## src/rtl/wb_arb.sv

```systemverilog
// ---------------------------------------------------------------------------
// wb_arb -- writeback arbiter with register-file write stage and a busy
// scoreboard.
//
// Four result sources (lsu, div, mul, alu) compete for the single
// register-file write port. At most one source is granted per cycle. The
// granted result is registered and drives rd_wr_en/rd_addr/rd_data one cycle
// later. Results addressed to x0 are accepted but never written.
//
// busy[n] marks registers with an outstanding write. A bit is set by an
// issue and cleared by the matching register-file write. If both happen in
// the same cycle, the set wins. flush clears every bit except one set by an
// issue in that same cycle.
//
// Configuration macro:
//   WB_RR_ARB_EN  defined   : round-robin arbitration in the order
//                             lsu, div, mul, alu.
//                 undefined : fixed priority lsu > div > mul > alu, with no
//                             pointer state.
//
// Ports:
//   clk, rst_n                   core clock, asynchronous active-low reset
//   <s>_wb_valid/rd_addr/rd_data result from source s (lsu, div, mul, alu)
//   <s>_wb_ready                 grant to source s, combinational
//   iss_valid, iss_rd_addr       issue of an instruction with a destination
//   flush                        clears the scoreboard
//   rd_wr_en, rd_addr, rd_data   register-file write port
//   busy                         per-register pending-write flags
// ---------------------------------------------------------------------------
package wb_arb_pkg;
  localparam int XLEN = 32;

  // Source index; it is also the bit position in the request/grant vectors.
  typedef enum logic [1:0] {
    SRC_LSU = 2'd0,
    SRC_DIV = 2'd1,
    SRC_MUL = 2'd2,
    SRC_ALU = 2'd3
  } src_e;
endpackage

module wb_arb
  import wb_arb_pkg::*;
(
  input  logic            clk,
  input  logic            rst_n,

  input  logic            lsu_wb_valid,
  input  logic [4:0]      lsu_wb_rd_addr,
  input  logic [XLEN-1:0] lsu_wb_rd_data,
  output logic            lsu_wb_ready,

  input  logic            div_wb_valid,
  input  logic [4:0]      div_wb_rd_addr,
  input  logic [XLEN-1:0] div_wb_rd_data,
  output logic            div_wb_ready,

  input  logic            mul_wb_valid,
  input  logic [4:0]      mul_wb_rd_addr,
  input  logic [XLEN-1:0] mul_wb_rd_data,
  output logic            mul_wb_ready,

  input  logic            alu_wb_valid,
  input  logic [4:0]      alu_wb_rd_addr,
  input  logic [XLEN-1:0] alu_wb_rd_data,
  output logic            alu_wb_ready,

  input  logic            iss_valid,
  input  logic [4:0]      iss_rd_addr,
  input  logic            flush,

  output logic            rd_wr_en,
  output logic [4:0]      rd_addr,
  output logic [XLEN-1:0] rd_data,
  output logic [31:0]     busy
);

  logic [3:0]      w_req;
  logic            w_any;
  logic [1:0]      w_gnt_idx;
  logic [3:0]      w_gnt;
  logic [4:0]      w_sel_addr;
  logic [XLEN-1:0] w_sel_data;
  logic            w_wr;

  assign w_req = {alu_wb_valid, mul_wb_valid, div_wb_valid, lsu_wb_valid};
  assign w_any = |w_req;

`ifdef WB_RR_ARB_EN
  // Points at the source with the highest priority in the current cycle.
  logic [1:0] r_ptr;

  // NOTE: every variable assigned in an always_comb gets a default on entry.
  // Otherwise a path that leaves the variable unassigned infers a latch.
  always_comb begin
    logic [1:0] idx;
    logic       found;
    w_gnt_idx = SRC_LSU;
    found     = 1'b0;
    idx       = 2'd0;
    for (int k = 0; k < 4; k++) begin
      idx = r_ptr + 2'(k);
      if (!found && w_req[idx]) begin
        found     = 1'b1;
        w_gnt_idx = idx;
      end
    end
  end

  // The pointer moves to the source after the granted one. With no output
  // back-pressure, any grant is also a transfer.
  always_ff @(posedge clk or negedge rst_n) begin
    if (!rst_n) begin
      r_ptr <= SRC_LSU;
    end else if (w_any) begin
      r_ptr <= w_gnt_idx + 2'd1;
    end
  end
`else
  always_comb begin
    w_gnt_idx = SRC_LSU;
    if (lsu_wb_valid)      w_gnt_idx = SRC_LSU;
    else if (div_wb_valid) w_gnt_idx = SRC_DIV;
    else if (mul_wb_valid) w_gnt_idx = SRC_MUL;
    else if (alu_wb_valid) w_gnt_idx = SRC_ALU;
  end
`endif

  assign w_gnt = w_any ? (4'b0001 << w_gnt_idx) : 4'b0000;

  // The grant is gated by rst_n so that no source sees ready while the
  // design is held in reset.
  assign lsu_wb_ready = w_gnt[SRC_LSU] & rst_n;
  assign div_wb_ready = w_gnt[SRC_DIV] & rst_n;
  assign mul_wb_ready = w_gnt[SRC_MUL] & rst_n;
  assign alu_wb_ready = w_gnt[SRC_ALU] & rst_n;

  always_comb begin
    w_sel_addr = '0;
    w_sel_data = '0;
    case (w_gnt_idx)
      SRC_LSU: begin w_sel_addr = lsu_wb_rd_addr; w_sel_data = lsu_wb_rd_data; end
      SRC_DIV: begin w_sel_addr = div_wb_rd_addr; w_sel_data = div_wb_rd_data; end
      SRC_MUL: begin w_sel_addr = mul_wb_rd_addr; w_sel_data = mul_wb_rd_data; end
      default: begin w_sel_addr = alu_wb_rd_addr; w_sel_data = alu_wb_rd_data; end
    endcase
  end

  // A transfer to x0 is accepted but produces no write.
  assign w_wr = w_any && (w_sel_addr != 5'd0);

  logic            r_wr_en;
  logic [4:0]      r_rd_addr;
  logic [XLEN-1:0] r_rd_data;

  // NOTE: sequential state uses non-blocking assignments only, so every
  // flop samples values from before the edge, regardless of process order.
  always_ff @(posedge clk or negedge rst_n) begin
    if (!rst_n) begin
      r_wr_en   <= 1'b0;
      r_rd_addr <= '0;
      r_rd_data <= '0;
    end else begin
      r_wr_en <= w_wr;
      // Address and data load only on a real write. Otherwise they keep
      // their last values.
      if (w_wr) begin
        r_rd_addr <= w_sel_addr;
        r_rd_data <= w_sel_data;
      end
    end
  end

  assign rd_wr_en = r_wr_en;
  assign rd_addr  = r_rd_addr;
  assign rd_data  = r_rd_data;

  // Scoreboard: the clear is applied first (or the flush), then the set is
  // ORed in. A set in the same cycle therefore wins over both.
  logic [31:0] r_busy;
  logic [31:0] w_set;
  logic [31:0] w_clr;
  logic [31:0] w_busy_nxt;

  assign w_set      = iss_valid ? (32'd1 << iss_rd_addr) : 32'd0;
  assign w_clr      = r_wr_en   ? (32'd1 << r_rd_addr)   : 32'd0;
  assign w_busy_nxt = ((flush ? 32'd0 : (r_busy & ~w_clr)) | w_set) & ~32'd1;

  always_ff @(posedge clk or negedge rst_n) begin
    if (!rst_n) begin
      r_busy <= '0;
    end else begin
      r_busy <= w_busy_nxt;
    end
  end

  assign busy = r_busy;

endmodule

```

## config.mk

```make
export PLATFORM = asap7
export DESIGN_NAME = wb_arb
export DESIGN_NICKNAME = d
export VERILOG_FILES = /design/src/rtl/wb_arb.sv
export SDC_FILE = /design/constraint.sdc
export NUM_CORES = 1
export LEC_CHECK = 0
export BUFFER_PORTS_ARGS = -buffer_cell BUFx2_ASAP7_75t_R
export CORE_AREA = 2 2 17.2 17.4
export CORNER = TC
export CTS_CLUSTER_SIZE = 30
export DETAILED_ROUTE_END_ITERATION = 12
export DIE_AREA = 0 0 19.2 19.4
export PLACE_DENSITY = 0.56
export SYNTH_ARGS = -nofsm -noshare
export SYNTH_HDL_FRONTEND = slang
export SYNTH_SLANG_ARGS = --single-unit
export TNS_END_PERCENT = 1
```

## constraint.sdc

```tcl
# times in ps, capacitances in fF
create_clock -name clk -period 320 [get_ports clk]
set_input_delay 64 -clock clk [delete_from_list [all_inputs] [get_ports clk]]
set_output_delay 64 -clock clk [all_outputs]
set_load 5 [all_outputs]
```

# Word-level counts from Yosys, hierarchy flattened
# Index checks and enable logic that the tools add are counted.
[classes] eq_ne=2 shift=3 muxes=10 n_bitwise=7 n_reduce_logical=4
[ops] op="$mux 32" count=3
[ops] op="$pmux 32 s3" count=1
[ops] op="$shl 1x5->32 const A" count=2
[ops] op="$and 32x32->32" count=1
[ops] op="$not 32->32" count=1
[ops] op="$or 32x32->32" count=1
[ops] op="$pmux 5 s3" count=1
[ops] op="$mux 2" count=4
[ops] op="$reduce_bool 5->1" count=1
[ops] op="$and 1x1->1" count=4
[ops] op="$mux 4" count=1
[ops] op="$reduce_or 4->1" count=1
[ops] op="$shl 1x2->4 const A" count=1
[ops] op="$eq 2x1->1 const B" count=1
[ops] op="$eq 2x2->1 const B" count=1
[ops] op="$logic_not 2->1" count=1
[ops] op="$logic_and 1x1->1" count=1
[totals] regBits=69

# Logic depth before layout (Yosys ltp)
# Gate-level depths: netlist of the first run.
[logic_depth] word_depth=8 mapped_depth=10

# Worst setup path before layout of the first run
# Ideal clock, no wire load.
[synth_path] kind="input-to-reg" start="input port mul_wb_valid" end="register r_rd_data[10], in the netlist rd_data[10]" arrival_time_ps=292.4 required_time_ps=291.5 slack_ps=-0.9 path_stages=10 path_cell_list="BUFx6f > NOR2x2 > AO21x1 > BUFx3 > AO22x2 > AO21x2 > OR3x1 > BUFx6f > BUFx12f > AOI22x1"
[synth_between] elab_chain_cells=7
[synth_rtl] item="start: declaration" line="58" text="input logic mul_wb_valid,"
[synth_rtl] item="$mux 2" line="124" text="else if (mul_wb_valid) w_gnt_idx = SRC_MUL;"
[synth_rtl] item="$mux 2" line="123" text="else if (div_wb_valid) w_gnt_idx = SRC_DIV;"
[synth_rtl] item="$mux 2" line="122" text="if (lsu_wb_valid) w_gnt_idx = SRC_LSU;"
[synth_rtl] item="$eq 2x2->1 (tied with other cells)" line="141" text="case (w_gnt_idx)"
[synth_rtl] item="$pmux 5 s3" line="141"
[synth_rtl] item="$reduce_bool 5->1" line="150" text="assign w_wr = w_any && (w_sel_addr != 5'd0);"
[synth_rtl] item="$logic_and 1x1->1" line="150"
[synth_rtl] item="end signal: assignment" line="169" text="r_rd_data <= w_sel_data;"
[synth_rtl] item="end: declaration" line="154" text="logic [XLEN-1:0] r_rd_data;"
# Parallel ways exist; a longest one is shown, timed or not.
# A chain may end at the register's enable or synchronous reset.

# Final worst setup path of the first run
[layout_path] start="input port div_wb_valid" end="output port alu_wb_ready"
[layout_between] elab_chain_cells=5
[layout_rtl] item="start: declaration" line="53" text="input logic div_wb_valid,"
[layout_rtl] item="$mux 2" line="123"
[layout_rtl] item="$mux 2" line="122"
[layout_rtl] item="$shl 1x2->4" line="129" text="assign w_gnt = w_any ? (4'b0001 << w_gnt_idx) : 4'b0000;"
[layout_rtl] item="$mux 4 *" line="129"
[layout_rtl] item="$and 1x1->1 *" line="136" text="assign alu_wb_ready = w_gnt[SRC_ALU] & rst_n;"
[layout_rtl] item="end: declaration" line="66" text="output logic alu_wb_ready,"
# Mark *: on every way between the ends. The rest lies on a longest branch, timed or not.

==> summary by stage, run 1 <==
Route
Using the TritonRoute via totals, the vias-per-cell ratio works out to 6.80. The total via count after detailed routing is 6210. The first TritonRoute pass finished after 4 iterations. The final layout contains routed wiring with a total length of 2.34 mm. The count of nets left with antenna violations once routing finished came out at 0. The first-iteration detailed-routing DRC count is 121. The routed wirelength normalized by instance count is 2.56 µm.

For this run, design rule violations remaining after detail routing come to 0.

Place
At the end of routability-driven placement, the weighted congestion stood at 0.565. The wire-length estimate of the detail-placed layout is 1.95 mm. The pre-CTS setup slack is -24.4 ps. The port buffer count is 233. The cell area after placement is 91.5 µm².

STA
The routed design could run at a clock period as short as 313 ps. In this run the tightest slew margin relative to its limit is 58.4%. The final critical path takes up 97.7% of the cycle. The number of endpoints with negative hold slack in the final report is 0. The count of pins over their slew limit is 0. Derived from the worst setup path, the maximum achievable clock frequency is 3.20 GHz. The largest clock skew in the final design is 3.69 ps.

At the pin with the least slew margin, the transition time is 133 ps. Setup repair after global routing left no endpoint under its margin. In the post-route analysis, the smallest setup slack over all paths is 7.36 ps. Setup violations remaining at the end of the flow were counted as 0.

Synthesis
In this run, synthesis produced a sequential element count of 69. The number of different library cells used by synthesis comes to 35. The post-synthesis cell area is 68.1 µm².

For this run, the leading register cell type out of synthesis is DFFASRHQNx1. For this run, the number of Yosys warnings is 1. The mean instance size in the synthesized netlist is 0.142 µm².

The sequential cell area fraction in the yosys report is 38.4%. Synthesis produced 480 cells. The async set-or-reset flop fraction in the synthesized netlist is 100%.

Run status
The run finished with clean final reports.

Critical path
Data on the critical path arrives at its endpoint at 249 ps. The critical path ends at alu_wb_ready. The endpoint identified for the worst register-to-register timing path is busy[15]$_DFF_PN0_.

The worst setup path is of the in2out kind. Setup slack on the worst reg-to-reg path comes out at 59 ps. Along the worst path, the maximum fanout reaches 10. The critical path startpoint is div_wb_valid. In this run the critical register-to-register path is launched from rd_addr[3]$_DFFE_PN0P_.

STA classifies the critical path startpoint as a primary input. For the worst flop-to-flop path, the logic depth is 5. The kind of end point of the critical path is a primary output. The data required time of the worst path is 256 ps.

Cells and area
The finished cells cover 93.5 µm². From synthesis to final layout, the design area changed by 37.3%. The repair_antennas step left the layout with diodes totalling 0. After the last flow step, the layout net total stands at 957. Leaving out fill and tap cells, the most frequent cells in the layout are BUFx2, AOI22x1, INVx1. The most common cell after layout, fill and taps aside is BUFx2. Cells with a size suffix above 1 make up 43.9% of the layout.

Global route
The aggregate global routing overflow is 0. In the global route stage, overall resource usage came out at 7.31%. The via count of the first global-routing pass was 5656. Global routing used 14.9% of the available M2 tracks. Global routing consumed, on the M4 layer, 6.81% of the routing resources. In the global route stage, M3 resource usage came out at 12.0%. The largest net degree at the start of global routing is 46. The wire length of the first global-routing pass is 3.39 mm. The layer with the highest usage after global routing is M2.

Clock tree
The H-tree was split into 3 levels. The root buffer cell chosen for the clock tree is BUFx4. The setup fix buffers added after clock tree synthesis is 0. Clock latency on the worst-skew pair, taken at its later pin, is 63 ps.

The TritonCTS sink count is 69. The clock-pin slew reported for the worst setup and hold paths after clock tree synthesis is 24 ps. The TritonCTS clock tree is done. After clock tree synthesis, the flow added hold-fix buffers numbering 0. The clock passes through at most 2 buffers. The number of clock buffers inserted by TritonCTS is 9.

Power and ir drop
The maximum VDD drop is 0.00192 V. The leakage component of the power is 66.8 nW. Dividing total power by cell area gives a power density of 7560 nW/µm². The final total power is 707 µW.

Floorplanning
Row generation in the floorplan step produced 56 rows. The die covers 372 µm². The initial standard-cell utilization of the core is 29.8%. For this design the top-level I/O count stands at 235.

In this run the vertical extent of the chip is 19.4 µm. The core area is 229 µm². The floorplan step set the die width to 19.2 µm.

Job
The max-cap check violation count is 0.

Hold path
The path class of the tightest hold or removal check is in2async.
## area by class of cell
cell class                 count  area [µm²]
fill                        1240         135
timing repair buffer         280        21.9
inverter                      87        3.86
sequential                    69        26.2
multi-input combinational    279        33.5
clock inverter                 4       0.335
tap                          112        3.27
clock buffer                  12        1.50
tie                           70        3.06
## cells by family after synthesis
logic type	synth area share (%)
AO/OA/AOI/OAI	36.2
other	0.128
buffers and inverters	12.3
AND/OR/NAND/NOR	13.0
flip-flops	38.4
## critical path: stages
cell,delay [ps]
BUFx2,26
NOR2x2,17
BUFx3,22
AND3x1,35
BUFx10,32
AND2x2,23
BUFx3,23
## through the flow
| stage | TNS, ps | utilization [%] | instances | hold slack [ps] |
|---|---|---|---|---|
| floorplan | 0 | - | 548 | 42.8 |
| global placement | -506 | 40.0 | 896 | 56.9 |
| detailed placement | -628 | 40.0 | 896 | 56.9 |
| CTS | 0 | 40.9 | 912 | 4.40 |
| global route | 0 | 40.9 | 913 | 4.23 |
| finish | 0 | 40.9 | 913 | 5.68 |
## synthesized netlist by cell type (3+ instances only)
cell / instances / area (µm²)
AO32x1: 30 / 3.50
OAI21x1: 3 / 0.350
OA211x2: 32 / 3.73
AOI22x1: 96 / 14.0
BUFx6f: 5 / 0.729
BUFx2: 28 / 2.04
AND2x2: 10 / 0.875
DFFASRHQNx1: 69 / 26.2
NAND2x1: 27 / 2.36
INVx2: 3 / 0.175
BUFx12f: 5 / 1.31
BUFx3: 5 / 0.437
AND3x1: 31 / 2.71
AND4x1: 6 / 0.612
OR4x1: 7 / 0.714
OR3x1: 7 / 0.612
AO21x1: 7 / 0.612
AOI211x1: 3 / 0.525
INVx1: 84 / 3.67
## sequential cells by signal, indices dropped and copies added, names as in the netlist
name and count:
rd_data 32, rd_wr_en 1, busy 31, rd_addr 5
## layer usage
layer / vias up / wire length, µm
M2: 3275 / 827
M3: 479 / 934
M1: 2331 / -
M7: - / 0
M5: 0 / 134
M4: 125 / 443
M6: 0 / 0
## where the power goes
part,switching (mW),internal (mW),total (mW)
registers,0.0222,0.210,0.233
clock network,0.0975,0.0928,0.190
logic,0.166,0.118,0.284
total,0.285,0.421,0.707
## timing repair
action / in CTS / in global routing
cloned: 0 / 1
endpoints found under the setup margin: 2 / 2
resized for setup: 4 / 1
## worst min path at each step
stage	from	slack, ps	to	depth (start not counted)
after floorplan	rst_n	43	busy[10]$_DFF_PN0_	0
after global placement	rd_data[27]$_DFFE_PN0P_	57	rd_data[27]$_DFFE_PN0P_	1
after detailed placement	rd_data[6]$_DFFE_PN0P_	57	rd_data[6]$_DFFE_PN0P_	1
after CTS	rst_n	4	rd_data[9]$_DFFE_PN0P_	1
after global routing	rst_n	4	rd_data[2]$_DFFE_PN0P_	1
final	rst_n	6	rd_data[2]$_DFFE_PN0P_	1
(Power assumes the default switching activity.)
==> run 2: changes to the inputs <==
- PLACE_DENSITY: 0.56 -> 0.62
==> run 2 against run 1 <==
Compared with the run above:
- total power rose by 0.26%
- worst setup slack got worse by 0.26 ps
- die area did not move
- largest power group unchanged
- first-iteration DRC count rose by 18%
- via count rose by 1.8%
- clock skew rose by 0.85 ps
- largest cell class unchanged
- count of clock-buffer cells in the layout fell by 1
- hold slack improved by 14 ps
==> summary by stage, run 2 (synthesis gave the netlist of run 1 again) <==
STA
The number of failing setup endpoints in the final timing report is 0 (unchanged). The portion of the clock cycle consumed by the worst path in the final layout came to 97.8% (about the same). The largest clock skew in the final design is 4.54 ps (+0.852 ps). Setup repair after global routing left no endpoint under its margin. The maximum clock frequency was 3.20 GHz (about the same). The count of pins over their slew limit was 0 (unchanged). The setup slack of the critical path after layout is 7.10 ps (-0.261 ps).

The number of endpoints with negative hold slack in the final report is 0 (unchanged). The transition time at the pin with the least slew margin is 153 ps (+20.1 ps). The tightest slew margin relative to the limit is 52.2% (-6.3 points). The final critical-path required period came to 313 ps (+0.261 ps).

Global route
The via count of the first global-routing pass is 5768 (+2.0%). The M4 global-route usage is 6.92% (+0.10 points). The total global-route track usage is 7.31% (about the same). The aggregate global routing overflow is 0 (unchanged).

The largest net degree at the start of global routing is 40 (-13%). The routing usage on M2 is 14.7% (-0.17 points). After global routing, the most crowded layer is M2. The fraction of M3 tracks used by global routing is 12.1% (+0.12 points).

The wire length of the first global-routing pass is 3.41 mm (+0.47%).

Place
The placer's final routability congestion estimate is 0.578 (+2.3%). The pre-CTS setup slack is -23.1 ps (+1.29 ps). The half-perimeter wire length of the detailed placement result is 1.92 mm (-1.5%).

The port buffer count came to 233 (unchanged).

Cells and area
The library cell used most frequently in the layout, excluding fill and tap cells, is BUFx2. The number of flip-flops under the largest register name is 32 (unchanged). The number of nets in the layout is 955 (-0.21%). The fraction of final layout cells sized beyond drive strength 1 came to 43.7% (-0.27 points). The synthesis-to-layout area growth is 37.2% (about the same).

The diode insertion count for antenna repair is 0 (unchanged). The library cells used most frequently in the layout, excluding fill and tap cells, are BUFx2, AOI22x1, INVx1.

Route
The count of nets left with antenna violations after detail routing is 0 (unchanged). The total detailed-routing wirelength is 2.33 mm (-0.51%). The DRC violation count after routing came to 0 (unchanged). The via count normalized by instance count is 6.94 (+2.0%).

The total via count after detailed routing was 6322 (+1.8%). The first-iteration detailed-routing DRC count is 143 (+18%). The routed wirelength normalized by instance count is 2.55 µm (-0.29%). The number of iterations in the first detailed-routing pass is 4 (unchanged).

Clock tree
The latest clock arrival within the worst-skew pair is 65 ps (+2 ps). The TritonCTS clock tree is done. The setup fix buffers added after clock tree synthesis was 0 (unchanged). The clock-pin slew reported for the worst setup and hold paths after clock tree synthesis is 26 ps (+3 ps). The number of hold-repair buffers added at the cts stage was 0 (unchanged). The TritonCTS sink count is 69 (unchanged). The number of clock buffers inserted by TritonCTS is 9 (unchanged). The number of gates resized after CTS came to 0 (-4). The clock root buffer is BUFx4. The largest buffer count on any clock path is 2 (unchanged). The number of H-tree branching levels is 3 (unchanged).

Power and ir drop
The maximum VDD drop is 0.00169 V (-12%). The power density of the placed cells is 7580 nW/µm² (+0.35%). The leakage component of the power came to 66.4 nW (-0.71%).

The final total power is 709 µW (+0.26%).

Floorplanning
The total die area was 372 µm² (unchanged). The chip height was 19.4 µm (unchanged). The die span in x is 19.2 µm (unchanged). The total I/O pin count is 235 (unchanged).

The count of standard-cell rows is 56 (unchanged). The core area is 229 µm² (unchanged). The initial standard-cell utilization of the core is 29.8% (unchanged).

Critical path
The data required time of the worst path came to 256 ps (about the same). The arrival time of the worst setup path is 249 ps (about the same). The largest fanout on the critical path came to 20 (+10). The length in cells of the worst reg-to-reg path is 5 (unchanged). The endpoint identified for the worst register-to-register timing path is busy[31]$_DFF_PN0_.

The critical path is of the in2out type. The sort of element at the start of the critical path is a primary input. The slack of the worst reg-to-reg path is 60 ps (+2 ps).

STA classifies the critical path endpoint as a primary output. The launch point of the worst reg-to-reg path is rd_addr[3]$_DFFE_PN0P_.

Run status
The run finished with clean final reports.

Job
The max-cap check violation count was 0 (unchanged).

Hold path
The class of the tightest hold or removal check is in2async.
[run 2: changes by cell type in the layout (fill, tap and decap cells not counted), sizes merged]
cell     previous run  this run
BUF               292       289
CKINVDC             0         1
[run 2: area by class of cell]
class | count | area [µm²]
fill | 1189 | 135
multi-input combinational | 279 | 33.5
sequential | 69 | 26.2
timing repair buffer | 278 | 21.6
inverter | 87 | 3.85
tap | 112 | 3.27
tie | 70 | 3.06
clock buffer | 11 | 1.33
clock inverter | 5 | 0.685
[run 2: metrics by stage]
step | cell area, µm² | std cells | util, % | hold WS (ps) | setup TNS [ps]
3_3_place_gp | 91.4 | 894 | 40.0 | 56.9 | -651
3_5_place_dp | 91.4 | 894 | 40.0 | 57.1 | -695
2_1_floorplan | 71.1 | 548 | - | 42.8 | 0
6_report | 93.4 | 911 | 40.9 | 19.6 | 0
5_1_grt | 93.4 | 911 | 40.9 | 18.3 | 0
4_1_cts | 93.4 | 910 | 40.8 | 0.105 | 0
[run 2: report_power, final]
group	total, mW	internal, mW	leakage (nW)	switching, mW
Sequential	0.227	0.210	11.2	0.0171
Combinational	0.291	0.119	52.9	0.171
Clock	0.191	0.0853	2.27	0.105
Total	0.709	0.415	66.4	0.294
[run 2: how the worst max path moves through the flow]
stage	start	to	slack, ps	cells past startpoint
final	mul_wb_valid	alu_wb_ready	7	6
after global routing	mul_wb_valid	alu_wb_ready	2	6
after detailed placement	mul_wb_valid	rd_data[26]$_DFFE_PN0P_	-23	8
after global placement	mul_wb_valid	rd_data[26]$_DFFE_PN0P_	-22	8
after floorplan	mul_wb_valid	rd_data[10]$_DFFE_PN0P_	0.5	10
after CTS	mul_wb_valid	alu_wb_ready	10	6
[run 2: critical path, stage by stage]
cell and delay (ps):
BUFx2 28, INVx2 20, AND3x1 33, BUFx6f 35, AND2x2 30, BUFx2 28
[run 2: per-layer routing]
metal	routed length [µm]	up-vias	part of all wire, %
M7	3	-	0.13
M6	0	2	0
M5	130	2	5.6
M4	486	110	21
M3	925	593	40
M2	779	3288	33
M1	-	2327	-
==> run 3: changes to the inputs <==
--- a/config.mk
+++ b/config.mk
@@ -10,2 +10,3 @@
 export CORNER = TC
+export CTS_BUF_LIST = BUFx4_ASAP7_75t_R BUFx8_ASAP7_75t_R
 export CTS_CLUSTER_SIZE = 30
==> constraint.sdc (replaced) <==
# times in ps, capacitances in fF
create_clock -name clk -period 320 [get_ports clk]
set_input_delay 32 -clock clk [delete_from_list [all_inputs] [get_ports clk]]
set_output_delay 32 -clock clk [all_outputs]
set_load 5 [all_outputs]
==> run 3 against run 2 <==
Compared with the run above:
- total power fell by 4.5%
- die area did not move
- global-route usage rose by 0.051 points
- sequential share of layout area rose by 0.65 points
- hold slack got worse by 14 ps
- critical path depth did not move
- critical endpoint unchanged
- largest cell class unchanged
==> summary by stage, run 3 (synthesis gave the netlist of run 1 again) <==
Cells and area
The number of nets in the layout is 942 (-1.4%). The number of flip-flops under the largest register name is 32 (unchanged). Relative to the synthesized area, the layout overhead comes to 34.1%. In the layout the commonest cells are BUFx2, AOI22x1, INVx1.

The diode insertion count for antenna repair is 0 (unchanged). The combined flip-flop and latch cell area is 26.2 µm² (unchanged). The cell area after layout is 91.3 µm² (-2.3%). The fraction of final layout cells sized beyond drive strength 1 is 42.7% (-0.93 points). The most common cell after layout, fill and taps aside is BUFx2. The final cell count without fillers was 898 (-1.4%). The multi-input logic area came to 33.5 µm² (unchanged). The count of filler cells inserted in the layout came to 1181 (-0.67%).

Clock tree
The TritonCTS clock tree is done. The number of gates resized after CTS is 0 (unchanged). The clock-pin slew reported for the worst setup and hold paths after clock tree synthesis was 27 ps (about the same).

The TritonCTS sink count is 69 (unchanged). The largest buffer count on any clock path is 2 (unchanged). The clock root buffer is BUFx4. The latest clock arrival within the worst-skew pair came to 64 ps (about the same). The number of clock buffers inserted by TritonCTS is 9 (unchanged).

The number of H-tree branching levels is 3 (unchanged).

Place
The port buffer count came to 233 (unchanged). The cell area after placement is 89.5 µm² (-2.0%). The half-perimeter wire length of the detailed placement result is 1.92 mm (+0.44%).

The pre-CTS setup slack is 6.99 ps (+30.1 ps). The instance count after placement with tap cells included is 878 (-1.8%). The placer's final routability congestion estimate was 0.582 (+0.71%).

Global route
The largest net degree at the start of global routing came to 39 (-2.5%). The total global-route track usage came to 7.36% (+0.051 points). The via count of the first global-routing pass is 5795 (+0.47%). The wire length of the first global-routing pass is 3.45 mm (+1.2%).

The aggregate global routing overflow is 0 (unchanged).

Power and ir drop
The proportion of power drawn by the clock network came to 24.5% (-2.4 points). The internal power is 386 µW (-7.0%). The portion of total power attributed to sequential cells was 33.8% (+1.7 points). The maximum VDD drop is 0.00173 V (+2.8%). The power density of the placed cells is 7410 nW/µm² (-2.2%). The net switching power figure was 291 µW (-0.89%).

The leakage component of the power came to 63.1 nW (-5.0%). The switching share of total power was 43.0% (+1.6 points). The share of total power in combinational logic is 41.8% (+0.8 points).

Floorplanning
The die span in x is 19.2 µm (unchanged). The initial standard-cell utilization of the core is 29.8% (unchanged). The total die area is 372 µm² (unchanged). The total I/O pin count is 235 (unchanged). The count of standard-cell rows is 56 (unchanged).

The core area is 229 µm² (unchanged). The chip height is 19.4 µm (unchanged).

Critical path
The delay of the slowest critical-path stage was 53 ps (+18 ps). The most numerous cell on the critical path is BUFx2. The largest fanout on the critical path is 20 (unchanged). The kind of end point of the critical path is a primary output. The arrival time of the worst setup path came to 243 ps (-6 ps). The endpoint identified for the worst register-to-register timing path is busy[31]$_DFF_PN0_. The critical path class is in2out. The largest individual stage delay along the critical path comes from the cell BUFx3. The slack of the worst reg-to-reg path was 57 ps (-4 ps). The critical path goes through BUFx2 -> INVx2 -> AND3x1 -> BUFx3 -> AND2x2 -> BUFx2. The data required time of the worst path is 288 ps (+32 ps).

The length in cells of the worst reg-to-reg path is 5 (unchanged). The launch point of the worst reg-to-reg path is rd_addr[3]$_DFFE_PN0P_. The sort of element at the start of the critical path is a primary input.

Route
The routed wirelength normalized by instance count is 2.61 µm (+2.2%). The total detailed-routing wirelength is 2.34 mm (+0.73%). The DRC violation count after routing is 0 (unchanged).

The total via count after detailed routing is 6294 (-0.44%). The count of nets left with antenna violations after detail routing came to 0 (unchanged). The number of iterations in the first detailed-routing pass was 4 (unchanged). The via count normalized by instance count was 7.01 (+1.0%). The first-iteration detailed-routing DRC count is 123 (-14%).

STA
The hold slack came to 6.04 ps (-13.5 ps). The number of failing setup endpoints in the final timing report is 0 (unchanged). The transition time at the pin with the least slew margin was 171 ps (+18.3 ps). Setup repair after global routing left no endpoint under its margin.

The count of pins over their slew limit came to 0 (unchanged). The final critical-path required period was 275 ps (-37.6 ps). The largest clock skew in the final design came to 4.24 ps (-0.298 ps). The tightest slew margin relative to the limit is 46.4% (-5.7 points). The setup TNS after final layout was 0 ps (unchanged).

The number of endpoints with negative hold slack in the final report is 0 (unchanged). The portion of the clock cycle consumed by the worst path in the final layout is 86.0% (-12 points). The maximum clock frequency is 3.63 GHz (+14%). The setup slack of the critical path after layout came to 44.7 ps (+37.6 ps).

Hold path
In this run the worst hold path is classified as in2reg. In this run the most critical hold path is launched from mul_wb_rd_data[16]. The path with the worst hold slack has its endpoint at rd_data[16]$_DFFE_PN0P_.

The worst hold path passes through 4 cells.

Job
The max-cap check violation count is 0 (unchanged).

Run status
The run finished with clean final reports.
==> run 3: final cells by class <==
class	instances	area share [%]
multi-input cells	279	36.7
flip-flops and latches	69	28.6
repair buffers	265	21.9
inverters	87	4.22
well taps	112	3.58
tie cells	70	3.35
clock buffers	9	1.01
clock inverters	7	0.671
==> run 3: how the worst max path moves through the flow <==
stage            startpoint  slack [ps]  depth (start not counted)                       to
3_5_place_dp   mul_wb_valid           7                          8  rd_data[15]$_DFFE_PN0P_
2_1_floorplan  mul_wb_valid          31                         10  rd_data[10]$_DFFE_PN0P_
6_report       mul_wb_valid          45                          6             alu_wb_ready
5_1_grt        mul_wb_valid          40                          6             alu_wb_ready
4_1_cts        mul_wb_valid          50                          6             alu_wb_ready
3_3_place_gp   mul_wb_valid          11                          8  rd_data[16]$_DFFE_PN0P_
==> run 3: power by group through the flow <==
| stage | Clock [mW] | Sequential [mW] | Combinational [mW] |
|---|---|---|---|
| after floorplan | 0 | 0.231 | 0.194 |
| after global placement | 0 | 0.234 | 0.282 |
| after detailed placement | 0 | 0.234 | 0.283 |
| after CTS | 0.169 | 0.229 | 0.284 |
| after global routing | 0.178 | 0.230 | 0.296 |
| final | 0.166 | 0.229 | 0.283 |
==> run 3: metal layers <==
layer / wire length (µm) / part of all wire (%) / global-route usage (%) / vias up
M7: 0 / 0 / 0 / -
M3: 941 / 40 / 12.3 / 509
M2: 815 / 35 / 14.9 / 3361
M4: 461 / 20 / 7.07 / 119
M1: - / - / - / 2301
M6: 0 / 0 / 0 / 0
M5: 125 / 5.3 / 2.63 / 4
==> run 3: what timing repair did <==
| action | 4_1_cts | 5_1_grt |
|---|---|---|
| endpoints found under the setup margin | 0 | 0 |
| hold buffers | 4 | 0 |
| endpoints found under the hold margin | 24 | 0 |
| setup buffers | 0 | 0 |
==> run 3: metrics by stage <==
stage	util, %	power [mW]
floorplan	-	0.424
global placement	39.1	0.516
global route	39.9	0.704
detailed placement	39.1	0.517
CTS	39.9	0.682
finish	39.9	0.677
==> run 3: critical path: cells and delay by family <==
family                 cells  cell delay (ps)
buffers and inverters      4              132
AND/OR/NAND/NOR            2               68
